`config.mk`:
```
export PLATFORM = asap7
export DESIGN_NAME = regfile_wb_arbiter
export DESIGN_NICKNAME = d
export VERILOG_FILES = /design/src/rtl/regfile_wb_arbiter.sv
export SDC_FILE = /design/constraint.sdc
export NUM_CORES = 1
export LEC_CHECK = 0
export BUFFER_PORTS_ARGS = -buffer_cell BUFx2_ASAP7_75t_R
export CAP_MARGIN = 0
export CORE_MARGIN = 2.5
export CORE_UTILIZATION = 25
export CORNER = BC
export CTS_CLUSTER_SIZE = 14
export DETAILED_ROUTE_END_ITERATION = 6
export SYNTH_ARGS = -nofsm -noshare
export SYNTH_HDL_FRONTEND = slang
export SYNTH_SLANG_ARGS = --single-unit
export TNS_END_PERCENT = 10
```
`constraint.sdc`:
```
# times in ps, capacitances in fF
create_clock -name i_clk -period 600 [get_ports i_clk]
set_clock_uncertainty 15 [all_clocks]
set_input_delay 90 -clock i_clk [delete_from_list [all_inputs] [get_ports i_clk]]
set_output_delay 90 -clock i_clk [all_outputs]
set_load 10 [all_outputs]
```
`src/rtl/regfile_wb_arbiter.sv`:
```
// Regfile write-port arbiter shared by the pipeline WB stage and the MDU.
// It also keeps a scoreboard of outstanding MDU destinations for the decode RAW stall.
module regfile_wb_arbiter #(
  parameter int unsigned XLEN       = 32,
  parameter int unsigned MAX_STARVE = 4
) (
  input  logic            i_clk,
  input  logic            i_reset,
  input  logic            i_wb_valid,
  input  logic [4:0]      i_wb_rd,
  input  logic [XLEN-1:0] i_wb_data,
  output logic            o_wb_stall,
  input  logic            i_mdu_issue,
  input  logic [4:0]      i_mdu_issue_rd,
  input  logic            i_mdu_valid,
  input  logic [4:0]      i_mdu_rd,
  input  logic [XLEN-1:0] i_mdu_data,
  output logic            o_mdu_ready,
  input  logic [4:0]      i_rs1_addr,
  input  logic [4:0]      i_rs2_addr,
  output logic            o_raw_stall,
  output logic            o_rd_wren,
  output logic [4:0]      o_rd_addr,
  output logic [XLEN-1:0] o_rd_data,
  output logic [31:0]     o_pending
);

  localparam int unsigned CntW = $clog2(MAX_STARVE + 1);

  logic [31:0]     pending_q, pending_d;
  logic [CntW-1:0] starve_q, starve_d;
  logic            wb_req, mdu_req, grant_wb, grant_mdu, mdu_xfer;
  logic [31:0]     set_vec, clr_vec;

  always_comb begin
    wb_req    = i_wb_valid && (i_wb_rd != 5'd0);
    mdu_req   = i_mdu_valid && (i_mdu_rd != 5'd0);
    grant_wb  = 1'b0;
    grant_mdu = 1'b0;
    starve_d  = starve_q;
    if (wb_req && mdu_req) begin
      // MDU has lost MAX_STARVE conflicts in a row: it takes the port now
      if (starve_q >= CntW'(MAX_STARVE)) begin
        grant_mdu = 1'b1;
        starve_d  = '0;
      end else begin
        grant_wb = 1'b1;
        starve_d = starve_q + 1'b1;
      end
    end else if (wb_req) begin
      grant_wb = 1'b1;
    end else if (mdu_req) begin
      grant_mdu = 1'b1;
      starve_d  = '0;
    end
  end

  always_comb begin
    o_wb_stall  = 1'b0;
    o_mdu_ready = 1'b0;
    o_raw_stall = 1'b0;
    o_rd_wren   = 1'b0;
    o_rd_addr   = 5'd0;
    o_rd_data   = '0;
    if (!i_reset) begin
      o_wb_stall  = wb_req && !grant_wb;
      // An x0 result is retired without using the port
      o_mdu_ready = grant_mdu || (i_mdu_valid && (i_mdu_rd == 5'd0));
      o_raw_stall = pending_q[i_rs1_addr] | pending_q[i_rs2_addr];
      o_rd_wren   = grant_wb || grant_mdu;
      if (grant_wb) begin
        o_rd_addr = i_wb_rd;
        o_rd_data = i_wb_data;
      end else if (grant_mdu) begin
        o_rd_addr = i_mdu_rd;
        o_rd_data = i_mdu_data;
      end
    end
  end

  always_comb begin
    mdu_xfer  = i_mdu_valid && o_mdu_ready;
    set_vec   = i_mdu_issue ? (32'd1 << i_mdu_issue_rd) : 32'd0;
    clr_vec   = mdu_xfer ? (32'd1 << i_mdu_rd) : 32'd0;
    // Set is applied after clear so a same-cycle reissue stays pending
    pending_d = ((pending_q & ~clr_vec) | set_vec) & ~32'd1;
  end

  assign o_pending = pending_q;

  always_ff @(posedge i_clk) begin
    if (i_reset) begin
      pending_q <= '0;
      starve_q  <= '0;
    end else begin
      pending_q <= pending_d;
      starve_q  <= starve_d;
    end
  end

endmodule

```
Yosys cells after proc, flatten, opt, wreduce, memory -nomap -nowiden:

Index checks and enable logic that the tools add are counted.

* register bits after elaboration: 35
* input port bits: 94
* output and inout port bits: 73

* $add $sub $neg: 1
* $lt $le $gt $ge: 3
* equal/unequal tests: 1
* shift-type cells: 2
* multiplexer cells: 27
* bitwise gates (word level): 4
* reduce and logical (&&, ||, !) cells: 14

Operators by type and width (number)
* two-way mux 32 bit: 5
* left shift 1 x 5 -> 32 bit, first input constant: 2
* bitwise AND 32 bit: 1
* NOT 32 bit: 1
* OR 32 bit: 1
* two-way mux 5 bit: 3
* two-way mux 1 bit: 13
* < comparator 5 x 6 -> 1 bit, second input constant: 2
* two-way mux 3 bit: 4
* binary-select mux 1 bit (select 5 bit): 2
* nonzero test 5 bit: 2
* logical AND 1 bit: 6
* logical NOT 5 bit: 1
* adder 3 x 1 -> 3 bit, second input constant: 1
* >= comparator 3 bit, second input constant: 1
* logical OR 1 bit: 2
* inequality test 2 x 1 -> 1 bit, second input constant: 1
* AND reduction 2 bit: 1
* nonzero test 2 bit: 1
* logical NOT 1 bit: 1
* OR 1 bit: 1

Logic depth before layout (Yosys ltp):

Gate-level depths: netlist of the first run.

* depth in word-level cells: 12
* mapped depth: 7
* mapped depth without buffers: 6

Least setup slack after synthesis of the first run:

Ideal clock, no wire load.

* kind: input port to output port
* from: input i_mdu_rd[1]
* to: output o_rd_addr[1]
* arrival: 240.6 ps
* data required time: 495.0 ps
* slack: 254.4 ps
* stages: 7
* buffers on the path: 3
* path through: BUFx6f -> OR5x1 -> NAND2x2 -> OA211x2 -> BUFx6f -> BUFx6f -> AO22x2

* word-level cells in the longest chain between the ends: 8
* elaborated cells on any way between the ends: 10
* those cells by class: mux (7); reduce/logical (3)

RTL lines
* start, declared: line 16 `input logic [4:0] i_mdu_rd,`
* nonzero test 5 bit: line 37 `mdu_req = i_mdu_valid && (i_mdu_rd != 5'd0);`
* logical AND 1 bit: line 37
* two-way mux 1 bit: line 52 `end else if (mdu_req) begin`
* two-way mux 1 bit: line 50 `end else if (wb_req) begin`
* two-way mux 1 bit: line 41 `if (wb_req && mdu_req) begin`
* two-way mux 5 bit: line 74 `end else if (grant_mdu) begin`
* two-way mux 5 bit (*): line 71 `if (grant_wb) begin`
* two-way mux 5 bit (*): line 65 `if (!i_reset) begin`
* end, declared: line 23 `output logic [4:0] o_rd_addr,`

Mark *: on every way between the ends. The rest lies on a longest branch, timed or not.

Worst setup path after layout of the first run:

* from: input i_mdu_rd[2]
* to: output o_rd_data[7]

* word-level cells in the longest chain between the ends: 8
* elaborated cells on any way between the ends: 10
* those cells by class: mux (7); reduce/logical (3)

RTL lines
* nonzero test 5 bit (*): line 37
* logical AND 1 bit (*): line 37
* two-way mux 1 bit: line 52
* two-way mux 1 bit: line 50
* two-way mux 1 bit: line 41
* two-way mux 32 bit: line 74
* two-way mux 32 bit (*): line 71
* two-way mux 32 bit (*): line 65
* end, declared: line 24 `output logic [XLEN-1:0] o_rd_data,`

Marked as above.

==> results_dict.tcl, run 1 <==
set metrics [dict create \
    tightest_slew_ps 127 \
    syn2layout_area_growth_pct 29.6 \
    routed_wirelength_mm 1.72 \
    detail-route-antenna-nets 0 \
    timing.final.crit_share_pct 67.6 \
    num_antenna_cells 0 \
    status "finished, final reports clean" \
    portBuffers 165 \
    routed-wl-m3_um 742 \
    hold_viol_final 0 \
    post-dp-hpwl_mm 1.51 \
    crit_path_top_delay_cell "OA211x2" \
    num_rows 48 \
    initial_core_util_pct 25.7 \
    end_kind "primary output" \
    overflow 0 \
    dp_slack_ps 197 \
    path_cells "BUFx2 -> OR5x1 -> NAND2x2 -> OA211x2 -> AO22x2 -> BUFx2" \
    grt_start_max_net_pins 42 \
    nNetsFinal 629 \
    postSynthRegisterBits 34 \
    fin_ws_ps 194 \
    dpl.cell_count 624 \
    vias 4470 \
    critPathMaxStageDelay_ps 56 \
    cp_data_required_time_ps 495 \
    root_buffer "BUFx4" \
    cts_buffer_depth 2 \
    fin_cells 632 \
    hold_path.class "reg -> reg" \
    maxCapViolations 0 \
    yosysWarningCount 1 \
    ir_drop_mv 1.03 \
    cts_buffers 5 \
    first_pass_iters 4 \
    relSlewSlack_pct 60.2 \
    setup_tns_ps 0 \
    syn_area_um2 43.9 \
    wire_per_inst_um 2.73 \
    cts_resized 0 \
    clock_latency_ps 41 \
    drt-initial-drc-count 112 \
    chipHeight_um 18.2 \
    fmax_mhz 2460 \
    rrSetupSlack_ps 384 \
    gr-usage-all-layers_pct 5.96 \
    utilization_pct 33.3 \
    drive_above_1_share_pct 49.1 \
    power_density_nw_per_um2 4460 \
    cpMostUsedCell "BUFx2" \
    cp-startpoint "i_mdu_rd[2]" \
    postCtsSetupRepairBufs 0 \
    setup.worst_path.end "o_rd_data[7]" \
    drcViolationCount 0 \
    yosysSeqAreaShare_pct 22.6 \
    synth_fp_nets 482 \
    yosysUniqueCellTypes 31 \
    worstPathArrival_ps 301 \
    maxSlewViolCount 0 \
    cts_tree "done" \
    grt_pass1_vias 4183 \
    timing.rr.start "starve_q[2]" \
    die_w_um 18.2 \
    routed_via_density 7.07 \
    synth_area_per_cell_um2 0.113 \
    r2r_cells 5 \
    grt_pass1_wl_mm 2.49 \
    core_um2 171 \
    n_fill_cell 870 \
    cp_max_fo 37 \
    wl_m2_um 551 \
    clk_pin_slew_worst_paths_ps 16 \
    rsz0062_at_grt "false" \
    dieArea_um2 333 \
    final_cell_mix "166 x BUFx2, 52 x INVx1, 41 x NAND2x1, 40 x AO21x1, 34 x DFFHQNx1" \
    syn_inst 388 \
    ctsHoldBuffers 0 \
    setup_viol 0 \
    crit_type "in -> out" \
    route.m4.wl_um 189 \
    leakagePower_nw 34.8 \
    htree_levels 2 \
    cts_sinks 34 \
    ioPinCount 167 \
    period_minus_slack_ps 406 \
    startpoint_type "input port" \
    fin_hold_ws_ps 31.1 \
    routabilityCongestion 0.644 \
    final_common_cell "BUFx2" \
    timing.rr.end "o_pending[11]" \
]
-- area by class of cell --
type | count | area (um2) | share of cell area, %
Inverter | 53 | 2.33 | 4.10
Tap cell | 96 | 2.80 | 4.92
Timing Repair Buffer | 166 | 12.1 | 21.3
Sequential cell | 34 | 9.91 | 17.4
Multi-Input combinational cell | 274 | 28.7 | 50.5
Clock buffer | 8 | 0.933 | 1.64
Tie cell | 1 | 0.0437 | 0.0769
-- metal layers --
metal | share of wire [%] | track usage (%)
M2 | 32 | 10.4
M5 | 14 | 5.02
M6 | 0 | 0
M3 | 43 | 11.2
M4 | 11 | 2.78
M7 | 0 | 0
-- synth_stat cells --
cell	number	area, um2
AND2x2	14	1.22
AND3x1	11	0.962
AND3x2	1	0.102
AND4x1	1	0.102
AND4x2	3	0.350
AND5x1	3	0.350
AO21x1	40	3.50
AO21x2	1	0.102
AO221x1	1	0.146
AO22x1	6	0.787
AO22x2	30	4.37
AO32x1	2	0.233
AO33x2	1	0.146
AOI21x1	33	3.85
AOI221x1	1	0.204
BUFx2	13	0.948
BUFx6f	13	1.90
DFFHQNx1	34	9.91
INVx1	52	2.27
INVx2	1	0.0583
NAND2x1	41	3.59
NAND2x2	1	0.146
NOR2x1	10	0.875
NOR3x2	1	0.292
OA211x2	26	3.03
OA21x2	5	0.510
OR2x2	5	0.437
OR3x1	27	2.36
OR4x1	7	0.714
OR5x1	3	0.350
TIELOx1	1	0.0437
-- worst min path at each step --
stage | start | endpoint | slack (ps) | cells past startpoint
after floorplan | o_pending[2] | o_pending[2] | 29 | 2
after global placement | o_pending[6] | o_pending[6] | 30 | 2
after detailed placement | o_pending[6] | o_pending[6] | 31 | 2
after CTS | o_pending[6] | o_pending[6] | 31 | 2
after global routing | o_pending[6] | o_pending[6] | 32 | 2
final | o_pending[2] | o_pending[2] | 31 | 2
-- where the power goes --
group          internal (mW)  switching [mW]  total, mW
clock network         0.0372          0.0290     0.0662
registers             0.0872         0.00151     0.0887
logic                 0.0371          0.0618     0.0989
-- registers in the layout, summed over array words and instances, names as in the netlist --
signal,cells
o_pending,31
starve_q,3
-- critical path: cells and delay by family --
family                 cells  cell delay, ps
buffers and inverters      2              44
and+or+nand+nor            2              65
AOI/OAI and AO/OA          2              88
-- cell families after synthesis --
family,count (synthesis),share of synthesized area [%]
AND/OR/NAND/NOR,128,27.0
buffers and inverters,79,11.8
other,1,0.0997
flip-flops,34,22.6
AO/OA/AOI/OAI,146,38.5
-- metrics by stage --
| step | power, mW | area, um2 |
|---|---|---|
| floorplan | 0.166 | 43.9 |
| finish | 0.254 | 56.9 |
| detailed placement | 0.191 | 55.9 |
| global route | 0.260 | 56.9 |
| CTS | 0.254 | 56.9 |
| global placement | 0.190 | 55.9 |
Power figures use the tool's default switching activity.
==> run 2: changes to the inputs <==
==> constraint.sdc (replaced) <==
# times in ps, capacitances in fF
create_clock -name i_clk -period 420 [get_ports i_clk]
set_clock_uncertainty 15 [all_clocks]
set_input_delay 63 -clock i_clk [delete_from_list [all_inputs] [get_ports i_clk]]
set_output_delay 63 -clock i_clk [all_outputs]
set_load 10 [all_outputs]
==> results_dict.tcl, run 2 (synthesized netlist as in run 1, its figures left out) <==
set metrics [dict create \
    status "finished, final reports clean" \
    cp_max_fo 37 \
    drcViolationCount 0 \
    cts_buffer_depth 2 \
    rrSetupSlack_ps 202 \
    cts_sinks 34 \
    num_antenna_cells 0 \
    portBuffers 165 \
    ctsHoldBuffers 0 \
    cp_data_required_time_ps 342 \
    multi_input_area_um2 28.7 \
    cts_resized 0 \
    final_common_cell "BUFx2" \
    maxSlewViolCount 0 \
    period_minus_slack_ps 351 \
    detail-route-antenna-nets 0 \
    largest_register_ff_count 31 \
    final_cell_mix "166 x BUFx2, 52 x INVx1, 41 x NAND2x1, 40 x AO21x1, 34 x DFFHQNx1" \
    htree_levels 2 \
    fmax_mhz 2850 \
    timing.rr.end "o_pending[11]" \
    drt-initial-drc-count 99 \
    grt_pass1_wl_mm 2.50 \
    seqCellArea_um2 9.91 \
    wire_per_inst_um 2.72 \
    root_buffer "BUFx4" \
    routed_via_density 7.03 \
    gr-usage-all-layers_pct 5.99 \
    overflow 0 \
    power_density_nw_per_um2 6380 \
    setup_tns_ps 0 \
    grt_pass1_vias 4212 \
    r2r_cells 5 \
    vias 4442 \
    leakagePower_nw 34.8 \
    routed_wirelength_mm 1.72 \
    startpoint_type "input port" \
    chipHeight_um 18.2 \
    maxCapViolations 0 \
    rsz0062_at_grt "false" \
    end_kind "primary output" \
    timing.final.crit_share_pct 83.7 \
    setup.worst_path.end "o_rd_data[4]" \
    tightest_slew_ps 110 \
    initial_core_util_pct 25.7 \
    post-dp-hpwl_mm 1.51 \
    dieArea_um2 333 \
    postCtsSetupRepairBufs 0 \
    num_rows 48 \
    ioPinCount 167 \
    cts_buffers 5 \
    crit_type "in -> out" \
    nNetsFinal 629 \
    timing.rr.start "starve_q[2]" \
    hold_path.class "in -> reg" \
    routabilityCongestion 0.651 \
    cts_tree "done" \
    clock_latency_ps 41 \
    clk_pin_slew_worst_paths_ps 16 \
    ir_drop_mv 1.75 \
    core_um2 171 \
    setup_viol 0 \
    syn2layout_area_growth_pct 29.6 \
    first_pass_iters 4 \
    grt_start_max_net_pins 42 \
    hold_viol_final 0 \
    n_fill_cell 843 \
    die_w_um 18.2 \
    relSlewSlack_pct 65.5 \
    cp-startpoint "i_mdu_rd[2]" \
    worstPathArrival_ps 273 \
    power.total_uw 363 \
    drive_above_1_share_pct 49.1 \
]
run 2: cell counts in the layout (fill, tap and decap cells not counted):
No cell type changed its count.
run 2: metal layers:
metal / global-route usage [%] / wire length (um)
M3: 11.2 / 742
M5: 5.25 / 244
M6: 0 / 0
M4: 2.44 / 180
M7: 0 / 0
M2: 10.8 / 551
run 2: stage by stage:
stage,cell area [um2],hold WS (ps),util [%],setup slack (ps),instances
after global placement,55.9,30.5,32.8,77.5,624
after global routing,56.9,29.0,33.3,65.2,632
after detailed placement,55.9,30.3,32.8,73.8,624
final,56.9,28.5,33.3,68.5,632
after floorplan,43.9,29.0,-,128,388
after CTS,56.9,28.4,33.3,73.5,632
run 2: worst max-delay path, stage by stage:
cell and delay, ps:
BUFx2 18, OR5x1 45, NAND2x2 20, OA211x2 56, AO22x2 32, BUFx2 26
run 2: area by class of cell:
type	count	area share, %
Inverter	53	4.10
Tie cell	1	0.0769
Clock buffer	8	1.64
Multi-Input combinational cell	274	50.5
Tap cell	96	4.92
Sequential cell	34	17.4
Timing Repair Buffer	166	21.3
run 2: how the worst min path moves through the flow:
stage,from,to,slack (ps),cells past startpoint
2_1_floorplan,o_pending[2],o_pending[2],29,2
3_3_place_gp,o_pending[2],o_pending[2],31,2
3_5_place_dp,o_pending[2],o_pending[2],30,2
4_1_cts,i_reset,o_pending[26],28,2
5_1_grt,i_reset,o_pending[26],29,2
6_report,i_reset,o_pending[26],29,2
run 2: report_power, final:
group,leakage [nW],internal (mW),switching (mW)
logic,28.5,0.0529,0.0882
clock network,0.739,0.0532,0.0419
registers,5.60,0.125,0.00215
